`src/rtl/hamming_tx_serializer.sv`:
```
// (7,4) Hamming encoder with optional single-bit fault injection, serialising
// each codeword LSB first over a valid/ready stream with a frame-start marker.
module hamming_tx_serializer #(
    parameter int unsigned GAP_CYCLES = 0,
    parameter logic        IDLE_LEVEL = 1'b1
) (
    input  logic       clk,
    input  logic       rst_n,
    input  logic [3:0] data_in,
    input  logic       in_valid,
    output logic       in_ready,
    input  logic [2:0] inject_pos,
    output logic       ser_out,
    output logic       ser_valid,
    input  logic       ser_ready,
    output logic       frame_start,
    output logic       busy
);

    typedef enum logic [1:0] {
        IDLE,
        SHIFT,
        GAP
    } state_t;

    state_t     state, state_nxt;
    logic [2:0] cnt, cnt_nxt;
    logic [6:0] shreg, shreg_nxt;
    logic [3:0] gap_cnt, gap_cnt_nxt;
    logic       started;
    logic [6:0] code_enc;
    logic [7:0] inj_mask;
    logic       last_beat;

    // Mask bit k marks codeword bit k-1; inject_pos==0 lands on the discarded bit 0.
    always_comb begin
        inj_mask    = 8'b1 << inject_pos;
        code_enc    = '0;
        code_enc[6] = data_in[3];
        code_enc[5] = data_in[2];
        code_enc[4] = data_in[1];
        code_enc[2] = data_in[0];
        code_enc[0] = data_in[0] ^ data_in[1] ^ data_in[3];
        code_enc[1] = data_in[0] ^ data_in[2] ^ data_in[3];
        code_enc[3] = data_in[1] ^ data_in[2] ^ data_in[3];
        code_enc    = code_enc ^ inj_mask[7:1];
    end

    assign last_beat   = (state == SHIFT) && (cnt == 3'd6) && ser_ready;
    assign in_ready    = ((state == IDLE) && started) || ((GAP_CYCLES == 0) && last_beat);
    assign ser_valid   = (state == SHIFT);
    assign ser_out     = ser_valid ? shreg[0] : IDLE_LEVEL;
    assign frame_start = ser_valid && (cnt == 3'd0);
    assign busy        = (state != IDLE);

    always_comb begin
        state_nxt   = state;
        cnt_nxt     = cnt;
        shreg_nxt   = shreg;
        gap_cnt_nxt = gap_cnt;
        unique case (state)
            IDLE: begin
                if (in_valid && started) begin
                    shreg_nxt = code_enc;
                    cnt_nxt   = '0;
                    state_nxt = SHIFT;
                end
            end
            SHIFT: begin
                if (ser_ready) begin
                    if (cnt == 3'd6) begin
                        if (GAP_CYCLES == 0) begin
                            if (in_valid) begin
                                shreg_nxt = code_enc;
                                cnt_nxt   = '0;
                            end else begin
                                state_nxt = IDLE;
                            end
                        end else begin
                            gap_cnt_nxt = 4'(GAP_CYCLES - 1);
                            state_nxt   = GAP;
                        end
                    end else begin
                        cnt_nxt   = cnt + 3'd1;
                        shreg_nxt = shreg >> 1;
                    end
                end
            end
            GAP: begin
                if (gap_cnt == 4'd0) begin
                    state_nxt = IDLE;
                end else begin
                    gap_cnt_nxt = gap_cnt - 4'd1;
                end
            end
            default: state_nxt = IDLE;
        endcase
    end

    always_ff @(posedge clk or negedge rst_n) begin
        if (!rst_n) begin
            state   <= IDLE;
            cnt     <= '0;
            shreg   <= '0;
            gap_cnt <= '0;
            started <= 1'b0;
        end else begin
            state   <= state_nxt;
            cnt     <= cnt_nxt;
            shreg   <= shreg_nxt;
            gap_cnt <= gap_cnt_nxt;
            started <= 1'b1;
        end
    end

endmodule

```
`config.mk`:
```
export PLATFORM = asap7
export DESIGN_NAME = hamming_tx_serializer
export DESIGN_NICKNAME = d
export VERILOG_FILES = /design/src/rtl/hamming_tx_serializer.sv
export SDC_FILE = /design/constraint.sdc
export NUM_CORES = 1
export LEC_CHECK = 0
export BUFFER_PORTS_ARGS = -buffer_cell BUFx4_ASAP7_75t_R
export CAP_MARGIN = 15
export CORE_MARGIN = 1
export CORE_UTILIZATION = 40
export CORNER = BC
export CTS_CLUSTER_SIZE = 10
export DETAILED_ROUTE_END_ITERATION = 10
export MAX_ROUTING_LAYER = M5
export SETUP_SLACK_MARGIN = 30.0
export SYNTH_ARGS = -nofsm -noshare
export SYNTH_HDL_FRONTEND = slang
export SYNTH_SLANG_ARGS = --single-unit
```
`constraint.sdc`:
```
# times in ps, capacitances in fF
create_clock -name clk -period 553 [get_ports clk]
set_input_delay 27.65 -clock clk [delete_from_list [all_inputs] [get_ports clk]]
set_output_delay 27.65 -clock clk [all_outputs]
set_load 1 [all_outputs]
```
`asap7_excerpts/config.mk`:
```
# From asap7/config.mk (excerpt)
# A value set with ?= is a default, which the design's own settings replace.
export DONT_USE_CELLS          = *x1p*_ASAP7* *xp*_ASAP7*
export DONT_USE_CELLS          += SDF* ICG*
export IO_PLACER_H             ?= M4
export IO_PLACER_V             ?= M5
export MIN_ROUTING_LAYER       ?= M2
export MIN_CLK_ROUTING_LAYER   ?= M4
export MAX_ROUTING_LAYER       ?= M7
```
`asap7_excerpts/tech.lef`:
```
# From asap7/lef/asap7_tech_1x_201209.lef (excerpt)
LAYER M2
  TYPE ROUTING ;
  DIRECTION HORIZONTAL ;
  WIDTH 0.018 ;
  PITCH 0.045 0.036 ;
END M2
LAYER M3
  TYPE ROUTING ;
  DIRECTION VERTICAL ;
  PITCH 0.036 ;
  WIDTH 0.018 ;
END M3
LAYER M4
  TYPE ROUTING ;
  DIRECTION HORIZONTAL ;
  PITCH 0.048 ;
  WIDTH 0.024 ;
END M4
LAYER M5
  TYPE ROUTING ;
  DIRECTION VERTICAL ;
  PITCH 0.048 ;
  WIDTH 0.024 ;
END M5
LAYER M6
  TYPE ROUTING ;
  DIRECTION HORIZONTAL ;
  PITCH 0.064 ;
  WIDTH 0.032 ;
END M6
LAYER M7
  TYPE ROUTING ;
  DIRECTION VERTICAL ;
  PITCH 0.064 ;
  WIDTH 0.032 ;
  TYPE ROUTING ;
  DIRECTION VERTICAL ;
END M7
# From asap7/lef/asap7sc7p5t_28_R_1x_220121a.lef (excerpt)
SITE asap7sc7p5t
  CLASS CORE ;
  SIZE 0.054 BY 0.270 ;
END asap7sc7p5t
```
`asap7_excerpts/setRC.tcl`:
```
# From asap7/setRC.tcl (excerpt)
# Resistance in kohm and capacitance in fF, per um of wire. Final timing uses extracted values instead.
set_layer_rc -layer M2 -resistance 4.62311E-02 -capacitance 1.84542E-01
set_layer_rc -layer M3 -resistance 3.63251E-02 -capacitance 1.53955E-01
set_layer_rc -layer M4 -resistance 2.03083E-02 -capacitance 1.89434E-01
set_layer_rc -layer M5 -resistance 1.93005E-02 -capacitance 1.71593E-01
set_layer_rc -layer M6 -resistance 1.18619E-02 -capacitance 1.76146E-01
set_layer_rc -layer M7 -resistance 1.25311E-02 -capacitance 1.47030E-01
set_wire_rc -signal -resistance 3.23151E-02 -capacitance 1.73323E-01
set_wire_rc -clock -resistance 5.13971E-02 -capacitance 1.44549E-01
```
`asap7_excerpts/cells.lib`:
```
/* Excerpt of the cell library that the flow read, with its values unchanged. Cells: for some kinds
   of gate, the type with the most total area after synthesis (run 1). Some cells of the worst setup
   path after layout (run 1) are included. Some of that path's arcs have their delay table, with
   only the index points near the path's slews and loads. The other tables are samples, cut to their
   first index points. All files have the units and conditions of the first. Everything else is left
   out. */
/* asap7/lib/NLDM/asap7sc7p5t_AO_RVT_FF_nldm_211120.lib.gz */
library (asap7sc7p5t_AO_RVT_FF_nldm_211120) {
  delay_model : table_lookup;
  capacitive_load_unit (1,ff);
  leakage_power_unit : "1pW";
  time_unit : "1ps";
  voltage_unit : "1V";
  input_threshold_pct_fall : 50;
  input_threshold_pct_rise : 50;
  nom_temperature : 0;
  nom_voltage : 0.77;
  output_threshold_pct_fall : 50;
  output_threshold_pct_rise : 50;
  slew_lower_threshold_pct_fall : 10;
  slew_lower_threshold_pct_rise : 10;
  slew_upper_threshold_pct_fall : 90;
  slew_upper_threshold_pct_rise : 90;
  operating_conditions (PVT_0P77V_0C) {
    process : 1;
    temperature : 0;
    voltage : 0.77;
  }
  cell (AO22x1_ASAP7_75t_R) {
    area : 0.13122;
    leakage_power () {
      value : 71.8776;
    }
    pin (Y) {
      direction : output;
      function : "(A1 * A2) + (B1 * B2)";
      max_capacitance : 46.08;
    }
    pin (A1) {
      direction : input;
      capacitance : 0.415121;
    }
    pin (A2) {
      direction : input;
      capacitance : 0.451093;
    }
    pin (B1) {
      direction : input;
      capacitance : 0.439486;
    }
    pin (B2) {
      direction : input;
      capacitance : 0.466129;
    }
  }
}
/* asap7/lib/NLDM/asap7sc7p5t_INVBUF_RVT_FF_nldm_220122.lib.gz */
library (asap7sc7p5t_INVBUF_RVT_FF_nldm_211120) {
  lu_table_template (delay_template_7x7_x1) {
    variable_1 : input_net_transition;
    variable_2 : total_output_net_capacitance;
  }
  cell (BUFx4_ASAP7_75t_R) {
    area : 0.10206;
    pin (Y) {
      direction : output;
      function : "A";
      max_capacitance : 184.32;
      timing () {
        related_pin : "A";
        timing_sense : positive_unate;
        timing_type : combinational;
        cell_fall (delay_template_7x7_x1) {
          index_1 ("5, 10, 20");
          index_2 ("2.88, 5.76");
          values ( \
            "18.9473, 21.5124", \
            "20.4529, 23.065", \
            "23.9217, 26.5185" \
          );
        }
      }
    }
    pin (A) {
      direction : input;
      capacitance : 0.581966;
    }
  }
  cell (INVx2_ASAP7_75t_R) {
    area : 0.05832;
    pin (Y) {
      direction : output;
      function : "!A";
      max_capacitance : 92.16;
      timing () {
        related_pin : "A";
        timing_sense : negative_unate;
        timing_type : combinational;
        cell_fall (delay_template_7x7_x1) {
          index_1 ("40, 80");
          index_2 ("5.76, 11.52");
          values ( \
            "18.3764, 26.9845", \
            "23.5895, 35.3561" \
          );
        }
      }
    }
    pin (A) {
      direction : input;
      capacitance : 1.32045;
    }
  }
}
/* asap7/lib/NLDM/asap7sc7p5t_OA_RVT_FF_nldm_211120.lib.gz */
library (asap7sc7p5t_OA_RVT_FF_nldm_211120) {
  cell (OAI22x1_ASAP7_75t_R) {
    area : 0.1458;
    leakage_power () {
      value : 120.078;
    }
    pin (Y) {
      direction : output;
      function : "(!A1 * !A2) + (!B1 * !B2)";
      max_capacitance : 46.08;
    }
    pin (A1) {
      direction : input;
      capacitance : 1.19764;
    }
    pin (A2) {
      direction : input;
      capacitance : 1.33519;
    }
    pin (B1) {
      direction : input;
      capacitance : 1.10439;
    }
    pin (B2) {
      direction : input;
      capacitance : 1.24926;
    }
  }
}
/* asap7/lib/NLDM/asap7sc7p5t_SIMPLE_RVT_FF_nldm_211120.lib.gz */
library (asap7sc7p5t_SIMPLE_RVT_FF_nldm_250407) {
  lu_table_template (delay_template_7x7) {
    variable_1 : input_net_transition;
    variable_2 : total_output_net_capacitance;
  }
  power_lut_template (power_template_7x7) {
    variable_1 : input_transition_time;
    variable_2 : total_output_net_capacitance;
  }
  cell (AND2x2_ASAP7_75t_R) {
    area : 0.08748;
    pin (Y) {
      direction : output;
      function : "(A * B)";
      max_capacitance : 92.16;
      timing () {
        related_pin : "A";
        timing_sense : positive_unate;
        timing_type : combinational;
        cell_fall (delay_template_7x7) {
          index_1 ("20, 40");
          index_2 ("1.44, 2.88");
          values ( \
            "19.8157, 22.0731", \
            "25.0816, 27.4386" \
          );
        }
      }
    }
    pin (A) {
      direction : input;
      capacitance : 0.565527;
    }
    pin (B) {
      direction : input;
      capacitance : 0.577011;
    }
  }
  cell (NAND2x1_ASAP7_75t_R) {
    area : 0.08748;
    pin (Y) {
      direction : output;
      function : "(!A) + (!B)";
      max_capacitance : 46.08;
      timing () {
        related_pin : "A";
        timing_sense : negative_unate;
        timing_type : combinational;
        cell_rise (delay_template_7x7) {
          index_1 ("20, 40, 80");
          index_2 ("2.88, 5.76");
          values ( \
            "18.764, 26.4519", \
            "24.8797, 33.49", \
            "33.6571, 44.9163" \
          );
        }
      }
      timing () {
        related_pin : "B";
        timing_sense : negative_unate;
        timing_type : combinational;
        cell_fall (delay_template_7x7) {
          index_1 ("20, 40");
          index_2 ("2.88, 5.76");
          values ( \
            "13.8238, 19.9753", \
            "17.3905, 25.3686" \
          );
        }
      }
    }
    pin (A) {
      direction : input;
      capacitance : 1.07898;
    }
    pin (B) {
      direction : input;
      capacitance : 1.08055;
    }
  }
  cell (XNOR2x2_ASAP7_75t_R) {
    area : 0.16038;
    cell_leakage_power : 154.365;
    leakage_power () {
      value : 154.365;
    }
    pin (Y) {
      direction : output;
      function : "(A * B) + (!A * !B)";
      max_capacitance : 92.16;
      internal_power () {
        related_pin : "B";
        rise_power (power_template_7x7) {
          index_1 ("5, 10");
          index_2 ("1.44, 2.88, 5.76");
          values ( \
            "1.28126, 1.30148, 1.31864", \
            "1.26902, 1.28803, 1.30624" \
          );
        }
      }
    }
    pin (A) {
      direction : input;
      capacitance : 1.08224;
    }
    pin (B) {
      direction : input;
      capacitance : 1.01434;
    }
  }
}
/* asap7/lib/NLDM/asap7sc7p5t_SEQ_RVT_FF_nldm_220123.lib */
library (asap7sc7p5t_SEQ_RVT_FF_nldm_220123) {
  lu_table_template (delay_template_7x7) {
    variable_1 : input_net_transition;
    variable_2 : total_output_net_capacitance;
  }
  power_lut_template (passive_power_template_7x1) {
    variable_1 : input_transition_time;
  }
  cell (DFFASRHQNx1_ASAP7_75t_R) {
    area : 0.37908;
    leakage_power () {
      value : 190.671;
    }
    pin (QN) {
      direction : output;
      function : "IQN";
      max_capacitance : 46.08;
      timing () {
        related_pin : "CLK";
        timing_sense : non_unate;
        timing_type : rising_edge;
        cell_rise (delay_template_7x7) {
          index_1 ("10, 20, 40");
          index_2 ("2.88, 5.76");
          values ( \
            "47.8334, 57.5094", \
            "50.5411, 60.2201", \
            "54.4694, 64.1477" \
          );
        }
      }
    }
    pin (CLK) {
      direction : input;
      capacitance : 0.503152;
      internal_power () {
        when : "(!D * !RESETN * !SETN * !QN)";
        rise_power (passive_power_template_7x1) {
          index_1 ("5, 10, 20");
          values ( \
            "0.3345, 0.32966, 0.324972" \
          );
        }
      }
    }
    pin (D) {
      direction : input;
      capacitance : 0.623429;
    }
    pin (RESETN) {
      direction : input;
      capacitance : 0.802909;
    }
    pin (SETN) {
      direction : input;
      capacitance : 1.16446;
    }
    ff (IQN,IQNN) {
      clear : "!SETN";
      clocked_on : "CLK";
      next_state : "!D";
      preset : "!RESETN";
    }
  }
}
```
=== After elaboration in Yosys (flattened, before gate mapping) ===
Cells that the tools add are included.

* Memories: 0
* Register bits after elaboration: 17
* Output and inout bits: 5
* Word-level logic and storage cells: 56
* RAM bits: 0
* ROM bits: 0
* Bits in latches: 0

* Mux-type cells: 17
* Bitwise gates (word level): 8
* Div/mod/pow operators: 0
* Reduce and logical (&&, ||, !) cells: 14
* $add $sub $neg: 2
* Equal/unequal tests: 9
* $lt $le $gt $ge: 0
* Shifts and indexed selects: 1
* $mul: 0

{| class="wikitable"
|+ Operator list
! cell !! count
|-
| two-way mux 7 bit || 4
|-
| one-hot mux 7 bit (2 select lines) || 1
|-
| two-way mux 3 bit || 4
|-
| two-way mux 2 bit || 5
|-
| left shift 1 x 3 -> 8 bit, first input constant || 1
|-
| bitwise XOR 7 bit || 1
|-
| inequality test 2 x 1 -> 1 bit, second input constant || 3
|-
| one-hot mux 2 bit (3 select lines) || 1
|-
| one-hot mux 3 bit (2 select lines) || 1
|-
| bitwise XOR 1 bit || 6
|-
| logical AND 1 bit || 5
|-
| AND reduction 5 bit || 1
|-
| zero test 4 bit || 1
|-
| inequality test 2 bit, second input constant || 2
|-
| AND reduction 4 bit || 1
|-
| nonzero test 2 bit || 2
|-
| subtractor 4 x 1 -> 4 bit, second input constant || 1
|-
| adder 3 x 1 -> 3 bit, second input constant || 1
|-
| == test 3 bit, second input constant || 1
|-
| zero test 3 bit || 1
|-
| inequality test 3 bit, second input constant || 1
|-
| == test 2 x 1 -> 1 bit, second input constant || 1
|-
| == test 2 bit, second input constant || 1
|-
| zero test 2 bit || 1
|-
| other kinds (4) || 4
|}

=== Depth between registers and ports, before layout ===
Gate-level depths: netlist (run 1).

* Depth in word-level cells: 7
* Gate-level depth with buffers: 7
* Gate-level depth less buffers: 5

=== Worst setup path before layout (run 1) ===
OpenSTA, ideal clock, no wires.

* Path kind: register to register
* From: register cnt[1]
* To: register cnt[2]
* Setup slack: 371.1 ps
* Arrival: 166.4 ps
* Path buffers: 2
* Clock period less this slack: 181.9 ps
* Cell stages (with the launch flop): 8
* Cells stage by stage: DFFASRHQNx1 NOR2x1 AO21x1 BUFx6f AO22x2 BUFx6f OR3x1 AOI22x1

* Word-level cells in the longest chain between the ends: 4

{| class="wikitable"
|+ Ends and longest elaborated chain
! item !! line !! RTL
|-
| from (decl) || 27 || <nowiki>logic [2:0] cnt, cnt_nxt;</nowiki>
|-
| from (signal assigned) || 109 || <nowiki>cnt <= cnt_nxt;</nowiki>
|-
| adder 3 x 1 -> 3 bit / == test 3 bit (equally long branches) || 84, 71 ||
|-
| two-way mux 3 bit || 71 || <nowiki>if (cnt == 3'd6) begin</nowiki>
|-
| two-way mux 3 bit || 70 || <nowiki>if (ser_ready) begin</nowiki>
|-
| one-hot mux 3 bit (2 select lines) || 61 || <nowiki>unique case (state)</nowiki>
|}

Parallel ways exist; a longest one is shown, timed or not. The select of a mux whose other input is x is not followed.
A chain may end at the register's enable or synchronous reset.

=== Final worst setup path (run 1) ===
* From: register state[0]
* To: output in_ready

* Word-level cells in the longest chain between the ends: 4

{| class="wikitable"
|+ Ends and longest elaborated chain
! item !! line !! RTL
|-
| from (decl) || 26 || <nowiki>state_t state, state_nxt;</nowiki>
|-
| from (signal assigned) || 108 || <nowiki>state <= state_nxt;</nowiki>
|-
| == test 2 x 1 -> 1 bit || 49 || <nowiki>assign last_beat = (state == SHIFT) && (cnt == 3'd6) && ser_ready;</nowiki>
|-
| logical AND 1 bit (2 in a row) || 49 ||
|-
| logical OR 1 bit * || 50 || <nowiki>assign in_ready = ((state == IDLE) && started) || ((GAP_CYCLES == 0) && last_beat);</nowiki>
|-
| to (decl) || 11 || <nowiki>output logic in_ready,</nowiki>
|}

Mark *: on every way between the ends. The rest lies on a longest branch, timed or not.

=== Use of the excerpt's cells after synthesis (run 1) ===
{| class="wikitable"
|+ Instances and area
! cell type !! count !! area of all instances (sq um)
|-
| DFFASRHQNx1 || 12 || 4.549
|-
| XNOR2x2 || 9 || 1.443
|-
| OAI22x1 || 8 || 1.166
|-
| AO22x1 || 6 || 0.787
|-
| NAND2x1 || 5 || 0.437
|-
| AND2x2 || 1 || 0.087
|-
| INVx2 || 1 || 0.058
|-
| other types (18) || 41 || 3.674
|-
| total || 83 || 12.203
|}

=== Cell delays on the worst setup path of the routed design (run 1) ===
Loads are pin plus wire capacitance. Wire resistance can move a delay away from a plain table lookup.

* Path kind: register to output
* Launch clock arrival: 30.1 ps

{| class="wikitable"
|+ Arc by arc
! cell type !! arc !! edge in and out !! wire delay to the input (ps) !! input transition (ps) !! load capacitance (fF) !! arc delay (ps) !! output arrival (ps)
|-
| DFFASRHQNx1 || CLK->QN || rise->rise || 0.0 || 18.1 || 5.73 || 59.2 || 89.3
|-
| INVx2 || A->Y || rise->fall || 0.6 || 44.6 || 6.08 || 19.1 || 109.0
|-
| NAND2x1 || A->Y || fall->rise || 0.7 || 25.6 || 4.84 || 25.7 || 135.4
|-
| NAND2x1 || B->Y || rise->fall || 0.6 || 37.0 || 4.84 || 21.9 || 157.9
|-
| AND2x2 || A->Y || fall->fall || 0.3 || 31.7 || 0.92 || 22.0 || 180.3
|-
| BUFx4 || A->Y || fall->fall || 0.1 || 7.9 || 1.10 || 18.2 || 198.6
|}

* Arrival: 198.7 ps
* Required time: 525.3 ps
* Setup slack: 326.6 ps

==> impl_metrics.json, run 1 <==
{
  "synthTopCellsByArea": "DFFASRHQNx1, XNOR2x2, OAI22x1",
  "p_leak_nw": 7.59,
  "syn-instance-count": 83,
  "hold_buffers": 1,
  "crit_type": "register to output port",
  "die-area_sq_um": 56.6,
  "crit_required_ps": 525,
  "routabilityCongestion": 0.520,
  "max_freq_ghz": 4.42,
  "setup_violations": 0,
  "post_cts.repair.setup_buffers": 0,
  "ys.flop_type": "DFFASRHQNx1",
  "io_pins": 16,
  "synth_seq_cells": 12,
  "final_area_sq_um": 15.5,
  "grt_pass1_wl_um": 345,
  "place_area_sq_um": 15.1,
  "io_buffers": 15,
  "cap_violations": 0,
  "cts_tree": "done",
  "cp_max_fo": 8,
  "ir_drop_v": 0.00456,
  "vias": 776,
  "setup_ws_ps": 327,
  "fin_nets": 124,
  "arrival_ps": 199,
  "antenna_cells": 0,
  "first_pass_iters": 2,
  "ys_seq_area_share_pct": 37.3,
  "rsz0062_at_grt": "no",
  "gr-usage-all-layers_pct": 6.08,
  "dp_slack_ps": 350,
  "synth_area_leader_cell": "DFFASRHQNx1",
  "grt_start_max_net_pins": 13,
  "clk_pin_slew_ps": 18,
  "r2r_cells": 5,
  "synth.top_cell.area_share_pct": 37.3,
  "drtAntennaViolNets": 0,
  "cts.sinks": 12,
  "cp_slowest_cell": "DFFASRHQNx1",
  "cts.repair.resized": 0,
  "cts-htree-levels": 1,
  "grt_pass1_vias": 786,
  "max_stage_delay_ps": 59,
  "rows": 20,
  "hold_violations": 0,
  "critPathCaptureType": "output port",
  "status": "completed",
  "period_share_pct": 40.9,
  "first_iter_violations": 11,
  "cts-buffers-inserted": 3,
  "power.total_mw": 0.189,
  "setup_tns_ps": 0,
  "fin_skew_ps": 2.67,
  "async_reset_ff_share_pct": 100,
  "synth_cell_types": 25,
  "min_period_ps": 226,
  "routed_wl_um": 198,
  "die_y_um": 7.52,
  "cp-start-kind": "register",
  "finalMaxSlewViolations": 0,
  "grt.overflow.total": 0,
  "syn_to_final_growth_pct": 27.2,
  "die_w_um": 7.52,
  "drive_gt1_share_pct": 35.7,
  "clk_latency_ps": 31,
  "start_util_pct": 41.4,
  "tightestPinTransition_ps": 77.1,
  "drt-wirelength-per-cell_um": 1.30,
  "netlist_area_sq_um": 12.2,
  "max_slew_margin_pct": 75.9,
  "cts.path.max_buffers": 2,
  "fillers": 181,
  "hold_path.class": "input port to register",
  "power.density_nw_per_um2": 12200,
  "post-route-drc-count": 0,
  "cts-root-buf": "BUFx2",
  "viasPerCell": 5.11,
  "crit_chain": "INVx2 > NAND2x1 > NAND2x1 > AND2x2 > BUFx4",
  "min_path_cells": 2,
  "syn_avg_cell_area_sq_um": 0.147,
  "core-area_sq_um": 29.5,
  "critPathMostFrequentCell": "NAND2x1",
  "ys_warn_count": 1,
  "synth_common_cells": "DFFASRHQNx1, INVx1, XNOR2x2",
  "dpl.hpwl_um": 168
}
==> final timing paths <==
| check | endpoint | start | slack, ps |
|---|---|---|---|
| worst max-delay path | in_ready | state[0]$_DFFE_PN0P_ | 327 |
| worst min-delay path | state[0]$_DFFE_PN0P_ | ser_ready | 6 |
| worst max register to register | shreg[3]$_DFFE_PN0P_ | cnt[1]$_DFFE_PN0P_ | 347 |
| worst min register to register | shreg[6]$_DFFE_PN0P_ | shreg[6]$_DFFE_PN0P_ | 41 |
| max in group asynchronous | shreg[6]$_DFFE_PN0P_ | rst_n | 533 |
| min in group asynchronous | shreg[4]$_DFFE_PN0P_ | rst_n | 7 |
==> layout make-up <==
cell class	instances	area, sq um	area share, %
clock buffer	4	0.394	2.54
inverter	13	0.583	3.76
multi-input combinational	54	6.66	42.9
sequential	12	4.55	29.3
tap	40	1.17	7.51
tie	13	0.569	3.66
timing repair buffer	16	1.60	10.3
==> state kept, by name, summed over array words and instances, names as in the netlist <==
name and cells:
cnt 3, shreg 7, started 1, state 1
==> routing by layer <==
metal | routed length, um | part of all wire, % | vias to the layer above | global-route usage [%]
M1 | - | - | 328 | -
M7 | 0 | 0 | - | -
M3 | 89 | 45 | 37 | 7.92
M6 | 0 | 0 | 0 | -
M4 | 14 | 7.1 | 8 | 1.58
M2 | 86 | 43 | 403 | 11.4
M5 | 8 | 4.0 | 0 | 2.28
==> power breakdown <==
| part | internal [mW] | switching, mW | total [mW] |
|---|---|---|---|
| Combinational | 0.0528 | 0.0451 | 0.0979 |
| Clock | 0.0154 | 0.0113 | 0.0267 |
| Sequential | 0.0486 | 0.0156 | 0.0641 |
==> worst max-delay path: cells and delay by family (launching register included) <==
| kind | cells | cell delay [ps] |
|---|---|---|
| buffers and inverters | 2 | 37 |
| DFF | 1 | 59 |
| and+or+nand+nor | 3 | 70 |
==> cell families (layout without fill, tap and decap cells) <==
family	Yosys count	after routing	share of synthesized area [%]
AOI/OAI and AO/OA	22	22	23.5
and+or+nand+nor	20	20	15.3
buffers and inverters	16	33	7.77
xor gates and xnor gates	12	12	15.8
DFF	12	12	37.3
other	1	13	0.358
==> cells in the final DEF, fill, tap and decap left out, types with 4 or more instances in the layout <==
| cell | netlist | final |
|---|---|---|
| INVx1 | 12 | 12 |
| OR3x1 | 4 | 4 |
| DFFASRHQNx1 | 12 | 12 |
| AND3x1 | 4 | 4 |
| OAI22x1 | 8 | 8 |
| BUFx2 | 1 | 4 |
| AO22x1 | 6 | 6 |
| TIEHIx1 | 1 | 13 |
| NAND2x1 | 5 | 5 |
| XNOR2x2 | 9 | 9 |
| BUFx4 | 0 | 15 |
==> per-stage QoR <==
| stage | hold slack [ps] | cells | util (%) |
|---|---|---|---|
| 5_1_grt | 4.85 | 152 | 52.7 |
| 3_3_place_gp | 37.0 | 147 | 51.1 |
| 6_report | 5.80 | 152 | 52.7 |
| 2_1_floorplan | 10.7 | 95 | - |
| 3_5_place_dp | 36.9 | 147 | 51.1 |
| 4_1_cts | 5.56 | 152 | 52.7 |
(Power assumes the default switching activity.)
==> run 2, diff against run 1 <==
==> constraint.sdc (replaced) <==
# times in ps, capacitances in fF
create_clock -name clk -period 220 [get_ports clk]
set_input_delay 11 -clock clk [delete_from_list [all_inputs] [get_ports clk]]
set_output_delay 11 -clock clk [all_outputs]
set_load 1 [all_outputs]
==> run 2 against run 1 <==
  * Combinational power grew to 3.1 times the previous value
  * Cell area up 4.4%
  * Register-to-register slack lost 300 ps
  * Via count rose by 12%
  * Critical path depth did not move
==> impl_metrics.json, run 2 (synthesis results as in run 1) <==
{
  "rsz0062_at_grt": "no",
  "largest_reg_flops": 7,
  "layout_common_cells": "BUFx4, TIEHIx1, INVx1, DFFASRHQNx1, XNOR2x2",
  "status": "completed",
  "hold_path.class": "input port to register",
  "fin_nets": 132,
  "first_pass_iters": 2,
  "antenna_cells": 0,
  "cts-buffers-inserted": 3,
  "die-area_sq_um": 56.6,
  "grt_start_max_net_pins": 13,
  "viasPerCell": 5.47,
  "post-route-drc-count": 0,
  "stdcell_count": 159,
  "fillers": 179,
  "largest_register": "shreg",
  "grt_pass1_vias": 861,
  "drive_gt1_share_pct": 42.0,
  "vias": 869,
  "cp_max_fo": 6,
  "cap_violations": 0,
  "cp-start-kind": "register",
  "arrival_ps": 174,
  "routabilityCongestion": 0.509,
  "final_util_pct": 55.0,
  "die_y_um": 7.52,
  "start_util_pct": 41.4,
  "drtAntennaViolNets": 0,
  "finalMaxSlewViolations": 0,
  "drt-wirelength-per-cell_um": 1.40,
  "cts-root-buf": "BUFx2",
  "min_period_ps": 185,
  "cts_tree": "done",
  "cts-htree-levels": 1,
  "hold_violations": 0,
  "first_iter_violations": 4,
  "syn_to_final_growth_pct": 32.9,
  "crit_required_ps": 209,
  "rows": 20,
  "setup_violations": 0,
  "placed_cells": 148,
  "power.density_nw_per_um2": 30600,
  "clk_latency_ps": 30,
  "min_path_cells": 3,
  "period_share_pct": 84.0,
  "grt_pass1_wl_um": 384,
  "io_pins": 16,
  "p_leak_nw": 8.29,
  "r2r_cells": 5,
  "crit_type": "register to output port",
  "gr-usage-all-layers_pct": 6.77,
  "mostFrequentLayoutCell": "BUFx4",
  "cp_slowest_cell": "DFFASRHQNx1",
  "critPathCaptureType": "output port",
  "dpl.hpwl_um": 167,
  "core-area_sq_um": 29.5,
  "ir_drop_v": 0.0111,
  "crit_chain": "NOR2x1 > AO21x2 > BUFx6f > AND2x2 > BUFx4",
  "max_slew_margin_pct": 81.4,
  "max_stage_delay_ps": 48,
  "tightestPinTransition_ps": 59.5,
  "largest_registers": "shreg (7), cnt (3)",
  "setup_tns_ps": 0,
  "io_buffers": 15,
  "fin_skew_ps": 2.21,
  "grt.overflow.total": 0,
  "cts.path.max_buffers": 2,
  "routed_wl_um": 222,
  "cts.sinks": 12,
  "die_w_um": 7.52,
  "max_freq_ghz": 5.41,
  "clk_pin_slew_ps": 16
}
run 2: changes by cell type in the layout (fill, tap and decap cells not counted), sizes merged:
cell,change
BUF,+7
run 2: area by class of cell:
| class | instances | area (sq um) | area share (%) |
|---|---|---|---|
| timing repair buffer | 24 | 2.33 | 14.4 |
| tie | 13 | 0.569 | 3.51 |
| multi-input combinational | 54 | 6.79 | 41.9 |
| clock buffer | 3 | 0.219 | 1.35 |
| tap | 40 | 1.17 | 7.19 |
| sequential | 12 | 4.55 | 28.1 |
| inverter | 13 | 0.583 | 3.60 |
run 2: worst paths after layout:
| path | slack, ps | endpoint | start |
|---|---|---|---|
| worst min-delay path | 3 | state[0]$_DFFE_PN0P_ | ser_ready |
| min in group asynchronous | 11 | shreg[1]$_DFFE_PN0P_ | rst_n |
| worst max-delay path | 35 | in_ready | cnt[2]$_DFFE_PN0P_ |
| worst min register to register | 41 | shreg[6]$_DFFE_PN0P_ | shreg[6]$_DFFE_PN0P_ |
| max in group asynchronous | 199 | shreg[5]$_DFFE_PN0P_ | rst_n |
| worst max register to register | 47 | cnt[2]$_DFFE_PN0P_ | cnt[2]$_DFFE_PN0P_ |
run 2: worst max-delay path: cells and delay by family, from the launching register on:
kind                   cells  cell delay (ps)
AND/OR/NAND/NOR            2               31
AO/OA/AOI/OAI              1               27
buffers and inverters      2               36
flip-flops                 1               48
run 2: power breakdown:
part | internal, mW | leakage (nW) | switching (mW)
registers | 0.122 | 1.33 | 0.0279
clock network | 0.0185 | 0.130 | 0.0259
logic | 0.163 | 6.84 | 0.139
run 2: metrics by stage:
stage	instance area (sq um)	power (mW)	hold WS, ps	setup slack [ps]
6_report	16.2	0.497	2.90	35.2
4_1_cts	16.2	0.496	1.57	35.0
2_1_floorplan	12.7	0.368	-5.90	38.1
3_3_place_gp	15.1	0.415	20.3	41.9
5_1_grt	16.2	0.514	2.33	30.5
3_5_place_dp	15.1	0.418	20.6	38.6
run 2: metal layers:
layer,wire length (um),GRT usage (%)
M6,0,-
M5,7,2.13
M2,94,12.7
M7,0,-
M4,15,1.37
M3,105,9.40
run 2: what timing repair did:
| action | in CTS | in global routing |
|---|---|---|
| setup endpoints to repair | 1 | 1 |
| pin swaps | 0 | 0 |
| hold endpoints to repair | 13 | 0 |
| setup buffers | 5 | 0 |
| gates resized for setup | 3 | 1 |
| hold buffers | 3 | 0 |
==> run 3, diff against run 2 <==
==> constraint.sdc (replaced) <==
# times in ps, capacitances in fF
create_clock -name clk -period 170 [get_ports clk]
set_input_delay 8.5 -clock clk [delete_from_list [all_inputs] [get_ports clk]]
set_output_delay 8.5 -clock clk [all_outputs]
set_load 1 [all_outputs]
==> run 3 against run 2 <==
  * Final cell count is 7.5% higher
  * Die area did not move
  * Critical path type is now register to register
  * Largest power group unchanged
  * Total power is 59% higher
  * Highest routed layer unchanged
  * Clock power grew 96%
  * Clock skew increased by 0.25 ps
  * Flip-flop and latch count stayed put
==> impl_metrics.json, run 3 (synthesis results as in run 1) <==
{
  "crit_type": "register to register",
  "cts_tree": "done",
  "grt.overflow.total": 0,
  "first_iter_violations": 20,
  "ir_drop_v": 0.0191,
  "power.density_nw_per_um2": 43800,
  "fin_nets": 143,
  "power.total_mw": 0.789,
  "die_w_um": 7.52,
  "grt_pass1_vias": 866,
  "cp-start-kind": "register",
  "setup_ws_ps": 9.57,
  "routed_wl_um": 225,
  "grt_pass1_wl_um": 386,
  "largest_reg_flops": 7,
  "crit_chain": "BUFx3 > AO21x2 > AO22x2 > OR3x1 > AOI22x1",
  "min_from": "in_valid",
  "critical-path-top-delay-family": "compound AO/OA/AOI/OAI gates",
  "start_util_pct": 41.4,
  "min_period_ps": 160,
  "clk_pin_slew_ps": 18,
  "gr-usage-all-layers_pct": 6.84,
  "drtAntennaViolNets": 0,
  "r2r_start": "state[0]$_DFFE_PN0P_",
  "r2r-end": "cnt[2]$_DFFE_PN0P_",
  "max_slew_margin_pct": 87.2,
  "r2r_setup_slack_ps": 10,
  "first_pass_iters": 2,
  "max_freq_ghz": 6.23,
  "p_leak_nw": 10.2,
  "status": "completed",
  "layout_common_cells": "TIEHIx1, INVx1, DFFASRHQNx1",
  "period_share_pct": 94.4,
  "fin_skew_ps": 2.46,
  "rows": 20,
  "m4_wirelength_um": 13,
  "cap_violations": 0,
  "fillers": 175,
  "wl_m3_um": 107,
  "placed_cells": 153,
  "hold_path.class": "input port to register",
  "die_y_um": 7.52,
  "mostFrequentLayoutCell": "TIEHIx1",
  "io_buffers": 15,
  "routed.top_layer": "M5",
  "r2r_cells": 5,
  "largest_registers": "shreg (7), cnt (3)",
  "cp_max_fo": 4,
  "largest_register": "shreg",
  "antenna_cells": 0,
  "cp_num_buf_inv": 1,
  "drive_gt1_share_pct": 48.9,
  "drt-wirelength-per-cell_um": 1.32,
  "tightestPinTransition_ps": 41.0,
  "cts.path.max_buffers": 2,
  "post-route-drc-count": 0,
  "finalMaxSlewViolations": 0,
  "cts-htree-levels": 1,
  "critPathCaptureType": "register",
  "die-area_sq_um": 56.6,
  "cts.sinks": 12,
  "hold_violations": 0,
  "max_stage_delay_ps": 47,
  "clk_latency_ps": 31,
  "routabilityCongestion": 0.510,
  "cp_slowest_cell": "DFFASRHQNx1",
  "syn_to_final_growth_pct": 47.7,
  "setup_violations": 0,
  "dpl.hpwl_um": 168,
  "viasPerCell": 5.30,
  "stdcell_count": 171,
  "dp_slack_ps": 1.76,
  "final_util_pct": 61.2,
  "io_pins": 16,
  "min_path_cells": 3,
  "core-area_sq_um": 29.5,
  "wl_m2_um": 97,
  "vias": 907,
  "cts-root-buf": "BUFx2",
  "arrival_ps": 180,
  "crit_required_ps": 189,
  "min_to": "cnt[0]$_DFFE_PN0P_",
  "rsz0062_at_grt": "yes",
  "cts-buffers-inserted": 3,
  "grt_start_max_net_pins": 13
}
run 3: cell types whose count changed in the layout (fill, tap and decap cells not counted), sizes merged:
cell,previous run,this run
BUF,27,39
run 3: worst min-delay path, delay by kind of cell:
kind            cells  cell delay (ps)
buf+inv             1               16
compound gates      2               21
run 3: report_power, final:
group / internal (mW) / switching [mW] / leakage [nW]
combinational: 0.298 / 0.210 / 8.58
sequential: 0.158 / 0.0359 / 1.33
clock: 0.0500 / 0.0369 / 0.283
total: 0.506 / 0.283 / 10.2
run 3: area by class of cell:
cell class | instances | area, sq um | share of cell area (%)
clock buffer | 4 | 0.394 | 2.18
inverter | 13 | 0.583 | 3.24
sequential | 12 | 4.55 | 25.2
timing repair buffer | 35 | 3.76 | 20.9
multi-input combinational | 54 | 7.00 | 38.8
tie | 13 | 0.569 | 3.16
tap | 40 | 1.17 | 6.47
run 3: worst max path at each step:
stage,depth (start not counted),startpoint,endpoint,slack [ps]
floorplan,7,cnt[1]$_DFFE_PN0P_,cnt[2]$_DFFE_PN0P_,-11
global placement,6,cnt[2]$_DFFE_PN0P_,cnt[1]$_DFFE_PN0P_,2
detailed placement,5,state[0]$_DFFE_PN0P_,cnt[2]$_DFFE_PN0P_,2
CTS,5,state[0]$_DFFE_PN0P_,shreg[4]$_DFFE_PN0P_,11
global route,5,state[0]$_DFFE_PN0P_,cnt[2]$_DFFE_PN0P_,7
finish,5,state[0]$_DFFE_PN0P_,cnt[2]$_DFFE_PN0P_,10
run 3: what timing repair did:
item / in CTS / in global routing
hold buffers: 4 / 0
resized for setup: 18 / 1
setup buffers: 8 / 2
hold endpoints to repair: 13 / 0
pin swaps: 6 / 6
setup endpoints to repair: 16 / 16
run 3: per-layer routing:
layer / GRT usage (%) / vias to the layer above
M7: - / -
M6: - / 0
M5: 2.20 / 0
M4: 1.22 / 9
M3: 9.45 / 34
M2: 13.0 / 498
M1: - / 366
run 3: stage by stage:
stage / instance area (sq um) / setup TNS (ps) / hold slack (ps)
after floorplan: 12.8 / -10.5 / -8.40
after global placement: 15.6 / 0 / 17.8
after detailed placement: 15.6 / 0 / 17.7
after CTS: 17.7 / 0 / 0.377
after global routing: 18.0 / 0 / 1.29
final: 18.0 / 0 / 1.54
